--- src/rtl/imem_pkg.sv ---
// imem_pkg: shared definitions for the instruction-memory loader.
//  - IMEM_ADDR_W / IMEM_DEPTH : word-address width and depth of the target memory
//  - BYTES_PER_WORD           : stream bytes packed into one memory word
//  - load_state_t             : loader FSM state encoding
package imem_pkg;

  localparam int IMEM_ADDR_W    = 9;
  localparam int IMEM_DEPTH     = 1 << IMEM_ADDR_W;
  localparam int BYTES_PER_WORD = 4;

  typedef enum logic [2:0] {
    IDLE   = 3'd0,
    LEN_HI = 3'd1,
    LEN_LO = 3'd2,
    DATA   = 3'd3,
    CSUM   = 3'd4,
    DONE   = 3'd5,
    ERR    = 3'd6
  } load_state_t;

endpackage

--- src/rtl/imem_loader_word_packer.sv ---
// word_packer: collects stream bytes MSB first into 32-bit words.
// Ports:
//  clk, reset   clock and synchronous active-high reset
//  clear        restarts packing at byte 0 (new frame)
//  byte_en      a payload byte is consumed this cycle
//  byte_data    the payload byte
//  word_valid   high in the cycle the 4th byte of a word is consumed
//  word         the completed word, valid with word_valid
module word_packer (
  input  logic        clk,
  input  logic        reset,
  input  logic        clear,
  input  logic        byte_en,
  input  logic [7:0]  byte_data,
  output logic        word_valid,
  output logic [31:0] word
);

  logic [1:0]  cnt_reg;
  // Only the first three bytes need storing; the fourth arrives with word_valid.
  logic [23:0] shift_reg;

  always_ff @(posedge clk) begin
    if (reset || clear) begin
      cnt_reg   <= 2'd0;
      shift_reg <= 24'd0;
    end else if (byte_en) begin
      cnt_reg   <= cnt_reg + 2'd1;
      shift_reg <= {shift_reg[15:0], byte_data};
    end
  end

  assign word_valid = byte_en && (cnt_reg == 2'd3);
  assign word       = {shift_reg, byte_data};

endmodule

--- src/rtl/imem_loader.sv ---
// imem_loader: framed byte-stream program loader driving the write port of the
// instruction memory. Frame = LEN_HI, LEN_LO, LEN big-endian words, CSUM, where
// CSUM is the XOR of every preceding frame byte.
// Ports:
//  clk, reset            clock, synchronous active-high reset
//  start                 begins a frame (ignored while a frame is in progress)
//  byte_valid/byte_data  incoming stream byte
//  byte_ready            loader accepts a byte this cycle
//  we/waddr/wdata        memory write port, one we pulse per word
//  busy                  frame in progress (holds the CPU in reset)
//  done / err            last frame outcome, held until the next start or reset
module imem_loader
  import imem_pkg::*;
#(
  parameter int ADDR_W = IMEM_ADDR_W,
  parameter int DATA_W = 32            // only 32 is supported
) (
  input  logic              clk,
  input  logic              reset,
  input  logic              start,
  input  logic              byte_valid,
  input  logic [7:0]        byte_data,
  output logic              byte_ready,
  output logic              we,
  output logic [ADDR_W-1:0] waddr,
  output logic [DATA_W-1:0] wdata,
  output logic              busy,
  output logic              done,
  output logic              err
);

  localparam logic [16:0] DEPTH_L = 17'(1 << ADDR_W);
  localparam logic [ADDR_W:0] IDX_ONE = (ADDR_W + 1)'(1);

  load_state_t        state_reg, state_next;
  logic [15:0]        len_reg;
  logic [7:0]         csum_reg;
  // One bit wider than the address so it can step past the last word.
  logic [ADDR_W:0]    word_idx_reg;
  logic               we_reg;
  logic [ADDR_W-1:0]  waddr_reg;
  logic [DATA_W-1:0]  wdata_reg;

  logic               in_frame;
  logic               start_ok;
  logic               transfer;
  logic               pack_en;
  logic               word_valid;
  logic [31:0]        word;
  logic [15:0]        len_in;
  logic               last_word;

  assign in_frame  = (state_reg == LEN_HI) || (state_reg == LEN_LO) ||
                     (state_reg == DATA)   || (state_reg == CSUM);
  assign start_ok  = start && !in_frame;
  assign transfer  = byte_valid && in_frame;
  assign pack_en   = transfer && (state_reg == DATA);
  // Length as it stands once the low byte is on the bus.
  assign len_in    = {len_reg[15:8], byte_data};
  assign last_word = (16'(word_idx_reg) == (len_reg - 16'd1));

  word_packer u_packer (
    .clk        (clk),
    .reset      (reset),
    .clear      (start_ok),
    .byte_en    (pack_en),
    .byte_data  (byte_data),
    .word_valid (word_valid),
    .word       (word)
  );

  always_comb begin
    state_next = state_reg;
    case (state_reg)
      IDLE, DONE, ERR: begin
        if (start) state_next = LEN_HI;
      end
      LEN_HI: begin
        if (transfer) state_next = LEN_LO;
      end
      LEN_LO: begin
        if (transfer) begin
          if (len_in == 16'd0)             state_next = CSUM;
          else if ({1'b0, len_in} > DEPTH_L) state_next = ERR;
          else                             state_next = DATA;
        end
      end
      DATA: begin
        if (word_valid && last_word) state_next = CSUM;
      end
      CSUM: begin
        if (transfer) state_next = (byte_data == csum_reg) ? DONE : ERR;
      end
      default: state_next = IDLE;
    endcase
  end

  always_ff @(posedge clk) begin
    if (reset) begin
      state_reg    <= IDLE;
      len_reg      <= 16'd0;
      csum_reg     <= 8'd0;
      word_idx_reg <= '0;
      we_reg       <= 1'b0;
      waddr_reg    <= '0;
      wdata_reg    <= '0;
    end else begin
      state_reg <= state_next;
      we_reg    <= word_valid;
      if (start_ok) begin
        len_reg      <= 16'd0;
        csum_reg     <= 8'd0;
        word_idx_reg <= '0;
      end
      // Running XOR covers every accepted byte; in CSUM the update is harmless
      // because the frame ends on that same byte.
      if (transfer) csum_reg <= csum_reg ^ byte_data;
      if (transfer && (state_reg == LEN_HI)) len_reg[15:8] <= byte_data;
      if (transfer && (state_reg == LEN_LO)) len_reg[7:0]  <= byte_data;
      if (word_valid) begin
        waddr_reg    <= word_idx_reg[ADDR_W-1:0];
        wdata_reg    <= DATA_W'(word);
        word_idx_reg <= word_idx_reg + IDX_ONE;
      end
    end
  end

  assign byte_ready = in_frame;
  assign busy       = in_frame;
  assign done       = (state_reg == DONE);
  assign err        = (state_reg == ERR);
  assign we         = we_reg;
  assign waddr      = waddr_reg;
  assign wdata      = wdata_reg;

endmodule
--- config.mk ---
export PLATFORM = asap7
export DESIGN_NAME = imem_loader
export DESIGN_NICKNAME = d
export VERILOG_FILES = /design/src/rtl/imem_pkg.sv /design/src/rtl/imem_loader_word_packer.sv /design/src/rtl/imem_loader.sv
export SDC_FILE = /design/constraint.sdc
export NUM_CORES = 1
export LEC_CHECK = 0
export ABC_AREA = 1
export BUFFER_PORTS_ARGS = -buffer_cell BUFx2_ASAP7_75t_R
export CELL_PAD_IN_SITES_DETAIL_PLACEMENT = 0
export CELL_PAD_IN_SITES_GLOBAL_PLACEMENT = 2
export CORE_MARGIN = 2.5
export CORE_UTILIZATION = 38
export CORNER = TC
export CTS_CLUSTER_SIZE = 14
export DETAILED_ROUTE_END_ITERATION = 10
export GPL_ROUTABILITY_DRIVEN = 0
export GPL_TIMING_DRIVEN = 0
export PLACE_DENSITY_LB_ADDON = 0.1
export SYNTH_ARGS = -nofsm -noshare
export SYNTH_HDL_FRONTEND = slang
export SYNTH_SLANG_ARGS = --single-unit
--- constraint.sdc ---
# times in ps, capacitances in fF
create_clock -name clk -period 439 [get_ports clk]
set_input_delay 21.95 -clock clk [delete_from_list [all_inputs] [get_ports clk]]
set_output_delay 21.95 -clock clk [all_outputs]
set_load 10 [all_outputs]
==> results.py, run 1 <==
metrics = {
    "synthesis": {
        "synth_compound_area_share_pct": 19.91,
        "ys_types": 32,
        "yosys.area_share.adder_pct": 0,
        "synth_comb_area_leader": "simple AND/OR/NAND/NOR gates",
        "synthTopCellsByArea": "DFFHQNx1, AO21x1, INVx1",
        "synth_simple_gate_area_share_pct": 27.75,
        "synth_top_area_cell": "DFFHQNx1",
        "yosys.area.top_type_share_pct": 38.47,
        "synth_xor_area_share_pct": 3.645,
        "synth-seq-cells": 105,
        "postSynthAreaPerCell_sq_um": 0.1190,
        "ys_seq_area_share_pct": 38.47,
        "yosys_warnings": 1,
        "postSynthCellCount": 669,
        "synth_nets": 681,
        "netlist_area_sq_um": 79.59,
    },
    "finish": {
        "multi_input_area_sq_um": 40.84,
        "diodes": 0,
        "ff_latch_area_sq_um": 30.62,
        "final-instance-count-excl-fill": 864,
        "nFillCells": 1082,
        "area_growth_pct": 14.91,
        "drive_gt1_share_pct": 28.55,
        "largest_reg_flops": 32,
        "final_nets": 767,
    },
    "critical_path": {
        "worst-endpoint-arrival_ps": 379,
        "path_buf_inv": 4,
        "worstRegToRegCells": 8,
        "worst_setup_path_end_kind": "primary output",
        "crit_slowest_cell": "DFFHQNx1",
        "worstPathMaxFanout": 10,
        "crit_type": "flip-flop to primary output",
        "r2r_end": "word_idx_reg[8]$_SDFFE_PP0P_",
        "crit_path_start_kind": "flip-flop",
        "max_stage_delay_ps": 86,
        "cp_common_cell": "BUFx2",
        "cpLargestDelayFamily": "buffers and inverters",
        "ff2ff_setup_slack_ps": 63,
        "crit_required_ps": 417,
        "regToRegStartpoint": "state_reg[1]$_SDFFE_PP0P_",
        "worst-path-stages": 7,
        "crit_chain": "INVx2 -> AND3x1 -> OR3x1 -> NOR2x1 -> INVx1 -> BUFx2 -> BUFx2",
    },
    "drt": {
        "drc": 0,
        "drtAntennaViolNets": 0,
        "wl_per_cell_um": 2.028,
        "dr.pass1.iters": 4,
        "initialDrtViolationCount": 92,
        "via_count": 5565,
        "viasPerCell": 6.441,
        "wl_um": 1752,
    },
    "clocking": {
        "clkLatencyLatePin_ps": 70,
        "cts_tree": "done",
        "clockBufferDepth": 2,
        "cts_setup_buffers": 0,
        "cts_buffers": 9,
        "cts_sinks": 105,
        "cts_htree_levels": 3,
        "ctsRootBufferMaster": "BUFx4",
        "clk_pin_slew_ps": 37,
    },
    "floorplan": {
        "dieArea_sq_um": 379.2,
        "coreArea_sq_um": 202.4,
        "num_rows": 52,
        "ios": 58,
        "start_util_pct": 39.32,
        "die_y_um": 19.47,
        "fp.dieW_um": 19.47,
    },
    "sta": {
        "maxSlewHeadroom_pct": 71.80,
        "final_max_slew_viol_count": 0,
        "fin_crit_sh_pct": 91.29,
        "finalSetupViolCount": 0,
        "finalSetupTns_ps": 0,
        "min_period_ps": 400.8,
        "tightestPinTransition_ps": 90.24,
        "finalClockSkew_ps": 7.121,
        "rsz0062_at_grt": "false",
        "fmax_ghz": 2.495,
        "hold_viol_final": 0,
    },
    "placed_design": {
        "dp_hpwl_um": 1367,
        "portBuffers": 56,
        "placed_cells": 829,
    },
    "power": {
        "cellLeakagePower_nw": 86.18,
        "ir_drop_v": 0.002623,
        "power.density_mw_per_mm2": 9465,
    },
    "grt": {
        "grt_pass1_wl_um": 2704,
        "grt_pass1_vias": 5123,
        "grt_use_total_pct": 5.484,
        "grt_start_max_net_pins": 22,
        "grt_overflow": 0,
    },
    "min_path": {
        "hp-class": "input pin to flip-flop",
        "min_to": "wdata[31]$_SDFFE_PP0P_",
        "hold_depth": 5,
        "hold_start": "reset",
    },
    "flow_run": {
        "drv_cap": 0,
    },
    "status": {
        "status": "finished, final reports clean",
    },
}
## kinds of logic (layout without fill, tap and decap cells)
family | after synthesis | after routing
flip-flops | 105 | 105
AO/OA/AOI/OAI | 155 | 155
XOR/XNOR | 18 | 18
buffers and inverters | 161 | 252
AND/OR/NAND/NOR | 230 | 230
## layout by cell type (no fill, tap or decap), types with 15 or more instances in the layout
cell type	netlist	layout
AND2x2	41	41
AND3x1	60	60
AO21x1	70	70
AO32x1	26	26
AOI21x1	17	17
BUFx2	32	107
DFFHQNx1	105	105
INVx1	126	126
NAND2x1	35	35
NOR2x1	57	57
OA21x2	18	18
OAI21x1	15	15
## report_power, final
part,internal (mW),total (mW),switching [mW]
Sequential,0.307,0.322,0.0156
Combinational,0.132,0.332,0.200
Clock,0.0949,0.212,0.117
Total,0.533,0.866,0.333
## per-stage QoR
step / setup slack, ps / hold WS (ps) / utilization [%] / area, sq um / power [mW]
3_3_place_gp: 71.63 / 52.79 / 42.83 / 86.71 / 0.6636
3_5_place_dp: 67.11 / 53.19 / 42.83 / 86.71 / 0.6654
5_1_grt: 23.75 / 1.720 / 45.18 / 91.46 / 0.8958
4_1_cts: 36.74 / 2.406 / 45.18 / 91.46 / 0.8714
2_1_floorplan: 113.0 / 30.15 / - / 79.59 / 0.6242
6_report: 38.23 / 4.512 / 45.18 / 91.46 / 0.8656
## cell type report
type	count	share of cell area, %
clock inverters	5	1.722
well taps	104	3.316
multi-input cells	403	44.65
clock buffers	11	1.961
flip-flops and latches	105	33.48
inverters	127	6.090
plain buffers	34	2.806
repair buffers	75	5.978
## worst max-delay path by stage
| stage | from | endpoint |
|---|---|---|
| 2_1_floorplan | state_reg[2]$_SDFFE_PP0P_ | byte_ready |
| 3_3_place_gp | state_reg[1]$_SDFFE_PP0P_ | word_idx_reg[8]$_SDFFE_PP0P_ |
| 3_5_place_dp | state_reg[1]$_SDFFE_PP0P_ | word_idx_reg[8]$_SDFFE_PP0P_ |
| 4_1_cts | state_reg[2]$_SDFFE_PP0P_ | byte_ready |
| 5_1_grt | state_reg[2]$_SDFFE_PP0P_ | byte_ready |
| 6_report | state_reg[2]$_SDFFE_PP0P_ | byte_ready |
## Yosys cell counts (all sizes together)
| master | instances |
|---|---|
| AND2 | 41 |
| AND3 | 60 |
| AND4 | 3 |
| AO21 | 70 |
| AO22 | 1 |
| AO32 | 26 |
| AOI21 | 17 |
| AOI22 | 1 |
| BUF | 34 |
| DFFHQN | 105 |
| INV | 127 |
| NAND2 | 38 |
| NAND3 | 15 |
| NOR2 | 59 |
| NOR3 | 3 |
| OA21 | 18 |
| OA211 | 6 |
| OAI21 | 15 |
| OAI22 | 1 |
| OR2 | 2 |
| OR3 | 6 |
| OR4 | 2 |
| OR5 | 1 |
| XNOR2 | 6 |
| XOR2 | 12 |
## tightest hold or removal path: cells and delay by family
kind | cells | cell delay [ps]
buffers and inverters | 3 | 50
AO/OA/AOI/OAI | 2 | 21
## repair_timing
action                                 CTS  global route
setup endpoints to repair                0             0
resized for setup                        0             0
endpoints found under the hold margin   28             0
hold buffers                            19             0
## per-layer routing
| layer | up-vias | GRT usage (%) | routed length (um) |
|---|---|---|---|
| M1 | 2330 | - | - |
| M5 | 0 | 1.248 | 27 |
| M7 | - | 0 | 0 |
| M2 | 3003 | 13.66 | 830 |
| M6 | 0 | 0 | 0 |
| M4 | 27 | 2.047 | 132 |
| M3 | 205 | 9.782 | 762 |
Note: power is estimated with default switching activity, not from simulation.
==> run 2: changes to the inputs <==
--- a/config.mk
+++ b/config.mk
@@ -6,17 +6,20 @@
 export NUM_CORES = 1
 export LEC_CHECK = 0
 export ABC_AREA = 1
-export BUFFER_PORTS_ARGS = -buffer_cell BUFx2_ASAP7_75t_R
+export BUFFER_PORTS_ARGS = -buffer_cell BUFx3_ASAP7_75t_R
 export CELL_PAD_IN_SITES_DETAIL_PLACEMENT = 0
 export CELL_PAD_IN_SITES_GLOBAL_PLACEMENT = 2
 export CORE_MARGIN = 2.5
-export CORE_UTILIZATION = 38
+export CORE_UTILIZATION = 39
 export CORNER = TC
 export CTS_CLUSTER_SIZE = 14
 export DETAILED_ROUTE_END_ITERATION = 10
 export GPL_ROUTABILITY_DRIVEN = 0
 export GPL_TIMING_DRIVEN = 0
 export PLACE_DENSITY_LB_ADDON = 0.1
+export REMOVE_ABC_BUFFERS = 1
 export SYNTH_ARGS = -nofsm -noshare
 export SYNTH_HDL_FRONTEND = slang
+export SYNTH_HIERARCHICAL = 1
+export SYNTH_MINIMUM_KEEP_SIZE = 0
 export SYNTH_SLANG_ARGS = --single-unit
==> run 2 against run 1 <==
Clock-buffer cell count unchanged. Final cell count down 2.8%. Synthesized area up 1.5%. Via count down 3.4%. First-iteration DRC count up 5.4%. Clock power down 24%. Total power down 5.9%. Sequential share of layout area down 0.18 points. Critical path depth up 8.
==> results.py, run 2 <==
metrics = {
    "drt": {
        "wl_um": 1640,
        "initialDrtViolationCount": 97,
        "dr_wl_m4_um": 84,
        "dr.pass1.iters": 3,
        "viasPerCell": 6.400,
        "drtAntennaViolNets": 0,
        "wl_m2_um": 759,
        "wl_per_cell_um": 1.952,
        "drc": 0,
        "via_count": 5376,
        "wl_m3_um": 767,
    },
    "flow_run": {
        "drv_cap": 0,
    },
    "critical_path": {
        "ff2ff_setup_slack_ps": 29,
        "crit_type": "flip-flop to flip-flop",
        "path_buf_inv": 2,
        "worstPathMaxFanout": 12,
        "regToRegStartpoint": "state_reg[0]$_SDFFE_PP0P_",
        "crit_path_start_kind": "flip-flop",
        "crit_required_ps": 497,
        "cpLargestDelayFamily": "simple AND/OR/NAND/NOR gates",
        "crit_slowest_cell": "DFFHQNx1",
        "worst-path-stages": 15,
        "max_stage_delay_ps": 60,
        "worst_setup_path_end_kind": "flip-flop",
        "crit_chain": "INVx1 -> NAND2x2 -> NOR2x2 -> AND2x6 -> NAND2x2 -> NOR2x2 -> NAND2x1 -> AOI211x1 -> NAND3x1 -> NOR3x1 -> NAND3x1 -> INVx1 -> AOI21x1 -> OAI21x1 -> AOI21x1",
        "worst-endpoint-arrival_ps": 468,
        "worstRegToRegCells": 15,
        "r2r_end": "state_reg[2]$_SDFFE_PP0P_",
    },
    "finish": {
        "area_growth_pct": 13.81,
        "mostFrequentLayoutCell": "INVx1",
        "drive_gt1_share_pct": 40.76,
        "nFillCells": 1092,
        "ff_latch_area_sq_um": 30.62,
        "final_cell_mix": "INVx1, DFFHQNx1, OA21x2, BUFx3, NAND2x1",
        "fin_area_sq_um": 91.94,
        "diodes": 0,
        "final_nets": 743,
        "final-instance-count-excl-fill": 840,
        "multi_input_area_sq_um": 41.36,
        "largest_reg_flops": 32,
    },
    "synthesis": {
        "synth_ff_type": "DFFHQNx1",
        "synthArstFlopShare_pct": 0,
        "postSynthAreaPerCell_sq_um": 0.1219,
        "netlist_area_sq_um": 80.79,
        "synthTopCellsByArea": "DFFHQNx1, OA21x2, INVx1",
        "yosys.area.top_type_share_pct": 37.90,
        "ys_types": 34,
        "synth-seq-cells": 105,
        "yosys_warnings": 33,
        "synth_most_common_cell": "INVx1",
        "ys_seq_area_share_pct": 37.90,
        "synth_top_area_cell": "DFFHQNx1",
        "synth_commonest_cells": "INVx1, DFFHQNx1, OA21x2, NAND2x1, AND2x2",
        "postSynthCellCount": 663,
    },
    "clocking": {
        "clockBufferDepth": 2,
        "cts_buffers": 9,
        "clk_pin_slew_ps": 32,
        "cts_sinks": 105,
        "cts_tree": "done",
        "clkLatencyLatePin_ps": 68,
        "cts_htree_levels": 3,
        "ctsRootBufferMaster": "BUFx4",
    },
    "status": {
        "status": "finished, final reports clean",
    },
    "min_path": {
        "min_to": "wdata[4]$_SDFFE_PP0P_",
        "hp-class": "input pin to flip-flop",
        "hold_start": "byte_data[4]",
        "hold_depth": 4,
    },
    "floorplan": {
        "die_y_um": 19.39,
        "fp.dieW_um": 19.39,
        "coreArea_sq_um": 200.9,
        "num_rows": 52,
        "dieArea_sq_um": 376.1,
        "start_util_pct": 40.21,
        "ios": 58,
    },
    "sta": {
        "finalSetupViolCount": 0,
        "maxSlewHeadroom_pct": 64.97,
        "min_period_ps": 410.4,
        "fin_crit_sh_pct": 93.47,
        "final_max_slew_viol_count": 0,
        "hold_viol_final": 0,
        "fmax_ghz": 2.437,
        "finalClockSkew_ps": 4.767,
        "tightestPinTransition_ps": 112.1,
        "rsz0062_at_grt": "false",
        "finalSetupTns_ps": 0,
    },
    "placed_design": {
        "portBuffers": 57,
        "placed_cells": 790,
        "place_area_sq_um": 86.69,
        "dp_hpwl_um": 1160,
    },
    "grt": {
        "grt_pass1_wl_um": 2568,
        "grt_start_max_net_pins": 36,
        "grt_pass1_vias": 5009,
        "grt_use_total_pct": 5.182,
        "grt_overflow": 0,
    },
    "power": {
        "cellLeakagePower_nw": 95.42,
        "power.density_mw_per_mm2": 8855,
        "ir_drop_v": 0.002235,
    },
}
[run 2: cell count changes in the layout (fill, tap and decap cells not counted), moves of 6 or more]
cell / delta
NOR2x1: -23
BUFx3: +70
AND3x1: -41
AND3x2: +13
BUFx2: -87
NAND2x1: +24
AOI21x1: -6
OA21x2: +68
AO21x1: -59
[run 2: per-stage QoR]
stage	power [mW]	utilization, %	hold slack (ps)	setup slack [ps]
finish	0.8142	45.76	12.86	28.65
global route	0.8426	45.76	9.179	10.36
floorplan	0.6118	-	16.66	-275.2
global placement	0.6533	42.48	49.90	-448.5
detailed placement	0.6571	43.15	51.54	-170.2
CTS	0.8155	45.30	10.43	7.272
[run 2: report_power, final]
group / switching (mW) / total (mW) / internal, mW
Clock: 0.104 / 0.161 / 0.0570
Combinational: 0.191 / 0.324 / 0.133
Sequential: 0.0185 / 0.329 / 0.311
[run 2: cells by family (layout without fill, tap and decap cells)]
logic type / Yosys count / in the layout / share of synthesized area, %
adders and majority gates: 1 / 1 / 0.1624
buffers and inverters: 169 / 241 / 11.48
and+or+nand+nor: 213 / 214 / 25.97
DFF: 105 / 105 / 37.90
xor gates and xnor gates: 18 / 18 / 3.591
AOI/OAI and AO/OA: 157 / 157 / 20.90
[run 2: worst max path at each step]
stage / start / endpoint / slack (ps)
2_1_floorplan: state_reg[0]$_SDFFE_PP0P_ / word_idx_reg[6]$_SDFFE_PP0P_ / -275
3_3_place_gp: state_reg[0]$_SDFFE_PP0P_ / word_idx_reg[6]$_SDFFE_PP0P_ / -449
3_5_place_dp: state_reg[0]$_SDFFE_PP0P_ / word_idx_reg[9]$_SDFFE_PP0P_ / -170
4_1_cts: state_reg[0]$_SDFFE_PP0P_ / state_reg[2]$_SDFFE_PP0P_ / 7
5_1_grt: state_reg[0]$_SDFFE_PP0P_ / state_reg[2]$_SDFFE_PP0P_ / 10
6_report: state_reg[0]$_SDFFE_PP0P_ / state_reg[2]$_SDFFE_PP0P_ / 29
[run 2: final cells by class]
cell class / instances / area share (%)
Multi-Input combinational cell: 390 / 44.99
Sequential cell: 105 / 33.30
Timing Repair Buffer: 95 / 9.689
Inverter: 130 / 6.375
Tap cell: 104 / 3.298
Clock buffer: 11 / 1.300
Clock inverter: 5 / 1.047
[run 2: routing by layer]
| metal | share of wire [%] | GRT usage [%] | up-vias |
|---|---|---|---|
| M4 | 5.1 | 1.556 | 39 |
| M6 | 0 | 0 | 0 |
| M7 | 0 | 0 | - |
| M5 | 1.8 | 1.221 | 0 |
| M1 | - | - | 2248 |
| M3 | 47 | 10.04 | 159 |
| M2 | 46 | 12.28 | 2930 |
[run 2: worst register-to-register path, stage delays in order, from the launching register on]
cell	delay, ps
DFFHQNx1	60
INVx1	23
NAND2x2	25
NOR2x2	25
AND2x6	41
NAND2x2	29
NOR2x2	23
NAND2x1	20
AOI211x1	15
NAND3x1	25
NOR3x1	21
NAND3x1	28
INVx1	17
AOI21x1	19
OAI21x1	14
AOI21x1	14
[run 2: timing repair]
item                       in CTS  in global routing
hold buffers                   19                  0
setup endpoints to repair      55                  4
gates cloned                    1                  0
hold endpoints to repair       38                  0
gates resized for setup         6                  1
pin swaps                       2                  1
setup buffers                   4                 10
==> run 3: changes to the inputs <==
==> constraint.sdc (replaced) <==
# times in ps, capacitances in fF
create_clock -name clk -period 380 [get_ports clk]
set_input_delay 19 -clock clk [delete_from_list [all_inputs] [get_ports clk]]
set_output_delay 19 -clock clk [all_outputs]
set_load 10 [all_outputs]
==> run 3 against run 2 <==
Die area stayed put. Worst setup slack worse by 12 ps. Worst hold slack worse by 3.0 ps. Total power is 16% higher. Clock-buffer cell count stayed put. Fmax is 13% higher. Critical path depth stayed put.
==> results.py, run 3 (synthesized netlist as in run 2, its figures left out) <==
metrics = {
    "sta": {
        "whs_ps": 9.852,
        "hold_viol_final": 0,
        "finalSetupTns_ps": 0,
        "fmax_ghz": 2.752,
        "min_period_ps": 363.3,
        "tightestPinTransition_ps": 110.3,
        "final_max_slew_viol_count": 0,
        "finalSetupViolCount": 0,
        "maxSlewHeadroom_pct": 65.54,
        "setup_ws_ps": 16.67,
        "fin_crit_sh_pct": 95.61,
        "finalClockSkew_ps": 4.925,
        "rsz0062_at_grt": "false",
    },
    "critical_path": {
        "worst-endpoint-arrival_ps": 421,
        "max_stage_delay_ps": 63,
        "worstSetupEndpoint": "state_reg[2]$_SDFFE_PP0P_",
        "crit_required_ps": 438,
        "crit_path_start_kind": "flip-flop",
        "worst_setup_path_end_kind": "flip-flop",
        "worstPathMaxFanout": 5,
        "ff2ff_setup_slack_ps": 17,
        "regToRegStartpoint": "state_reg[0]$_SDFFE_PP0P_",
        "crit_type": "flip-flop to flip-flop",
        "crit_chain": "INVx2 -> NAND2x2 -> NOR2x2 -> AND2x6 -> NAND2x2 -> NOR2x2 -> NAND2x1 -> AOI211x1 -> NAND3x1 -> NOR3x1 -> NAND3x1 -> INVx1 -> AOI21x1 -> OAI21x1 -> AOI21x1",
        "r2r_end": "state_reg[2]$_SDFFE_PP0P_",
        "path_buf_inv": 2,
        "cpLargestDelayFamily": "simple AND/OR/NAND/NOR gates",
        "crit_slowest_cell": "DFFHQNx1",
        "crit_path_start": "state_reg[0]$_SDFFE_PP0P_",
        "worst-path-stages": 15,
        "worstRegToRegCells": 15,
    },
    "drt": {
        "viasPerCell": 6.400,
        "wl_per_cell_um": 1.974,
        "initialDrtViolationCount": 107,
        "drc": 0,
        "dr.pass1.iters": 4,
        "wl_m3_um": 772,
        "wl_m2_um": 754,
        "wl_um": 1646,
        "drtAntennaViolNets": 0,
        "via_count": 5338,
        "dr_wl_m4_um": 90,
    },
    "placed_design": {
        "place_ws_ps": -229.2,
        "dp_hpwl_um": 1160,
        "placed_cells": 790,
        "place_area_sq_um": 86.69,
        "portBuffers": 57,
    },
    "floorplan": {
        "num_rows": 52,
        "fp.dieW_um": 19.39,
        "ios": 58,
        "start_util_pct": 40.21,
        "dieArea_sq_um": 376.1,
        "coreArea_sq_um": 200.9,
        "die_y_um": 19.39,
    },
    "grt": {
        "grt_overflow": 0,
        "grt_pass1_wl_um": 2580,
        "grt_start_max_net_pins": 36,
        "grt_pass1_vias": 5015,
        "grt_use_total_pct": 5.214,
    },
    "flow_run": {
        "drv_cap": 0,
    },
    "power": {
        "power.density_mw_per_mm2": 10310,
        "ir_drop_v": 0.002583,
        "power.total_mw": 0.9432,
        "cellLeakagePower_nw": 94.29,
    },
    "clocking": {
        "cts_htree_levels": 3,
        "clk_pin_slew_ps": 32,
        "cts_buffers": 9,
        "cts_sinks": 105,
        "clkLatencyLatePin_ps": 68,
        "clockBufferDepth": 2,
        "ctsRootBufferMaster": "BUFx4",
        "cts_tree": "done",
    },
    "finish": {
        "area_growth_pct": 13.21,
        "mostFrequentLayoutCell": "INVx1",
        "largest_reg_flops": 32,
        "drive_gt1_share_pct": 40.68,
        "final-instance-count-excl-fill": 834,
        "final_nets": 737,
        "finish.utilization_pct": 45.52,
        "nFillCells": 1097,
        "final_cell_mix": "INVx1, DFFHQNx1, OA21x2, BUFx3, NAND2x1",
        "diodes": 0,
        "fin_area_sq_um": 91.46,
    },
    "min_path": {
        "hp-class": "input pin to flip-flop",
    },
    "status": {
        "status": "finished, final reports clean",
    },
}
==> run 3: cell types whose count changed in the layout (fill, tap and decap cells not counted) <==
cell,before,now
BUFx3,71,65
DFFHQNx1,105,104
INVx2,3,5
DFFHQNx2,0,1
INVx1,125,123
==> run 3: how the worst min path moves through the flow <==
stage                                   end          from  cells past startpoint  slack [ps]
2_1_floorplan     state_reg[0]$_SDFFE_PP0P_         reset                      1          14
3_3_place_gp   word_idx_reg[0]$_SDFFE_PP0P_         reset                      2          47
3_5_place_dp   word_idx_reg[0]$_SDFFE_PP0P_         reset                      2          49
4_1_cts               wdata[4]$_SDFFE_PP0P_  byte_data[4]                      4           7
5_1_grt            len_reg[13]$_SDFFE_PP0P_  byte_data[5]                      4           6
6_report              wdata[4]$_SDFFE_PP0P_  byte_data[4]                      4          10
==> run 3: layer usage <==
layer,vias to the layer above,GRT usage [%],share of wire (%)
M2,2901,12.34,46
M4,38,1.556,5.5
M7,-,0,0
M3,163,10.13,47
M1,2236,-,-
M5,0,1.221,1.8
M6,0,0,0
==> run 3: final cells by class <==
| class | count | area (sq um) | share of cell area (%) |
|---|---|---|---|
| Multi-Input combinational cell | 390 | 41.36 | 45.23 |
| Sequential cell | 105 | 30.63 | 33.49 |
| Timing Repair Buffer | 89 | 8.384 | 9.166 |
| Inverter | 130 | 5.890 | 6.440 |
| Tap cell | 104 | 3.033 | 3.316 |
| Clock buffer | 11 | 1.196 | 1.307 |
| Clock inverter | 5 | 0.9623 | 1.052 |
==> run 3: what timing repair did <==
item | in CTS | in global routing
cloned | 1 | 0
setup buffers | 7 | 1
setup endpoints to repair | 55 | 14
resized for setup | 7 | 3
pin swaps | 4 | 5
hold buffers | 19 | 0
endpoints found under the hold margin | 40 | 0
==> run 3: tightest hold or removal path, cell delays in order <==
cell and delay (ps):
BUFx2 15, BUFx3 21, BUFx2 20, OA21x2 22
==> run 3: power by group <==
part | leakage, nW | internal (mW) | switching, mW
clock | 2.13 | 0.0659 | 0.121
sequential | 23.1 | 0.359 | 0.0216
combinational | 69.1 | 0.154 | 0.221
total | 94.3 | 0.580 | 0.364
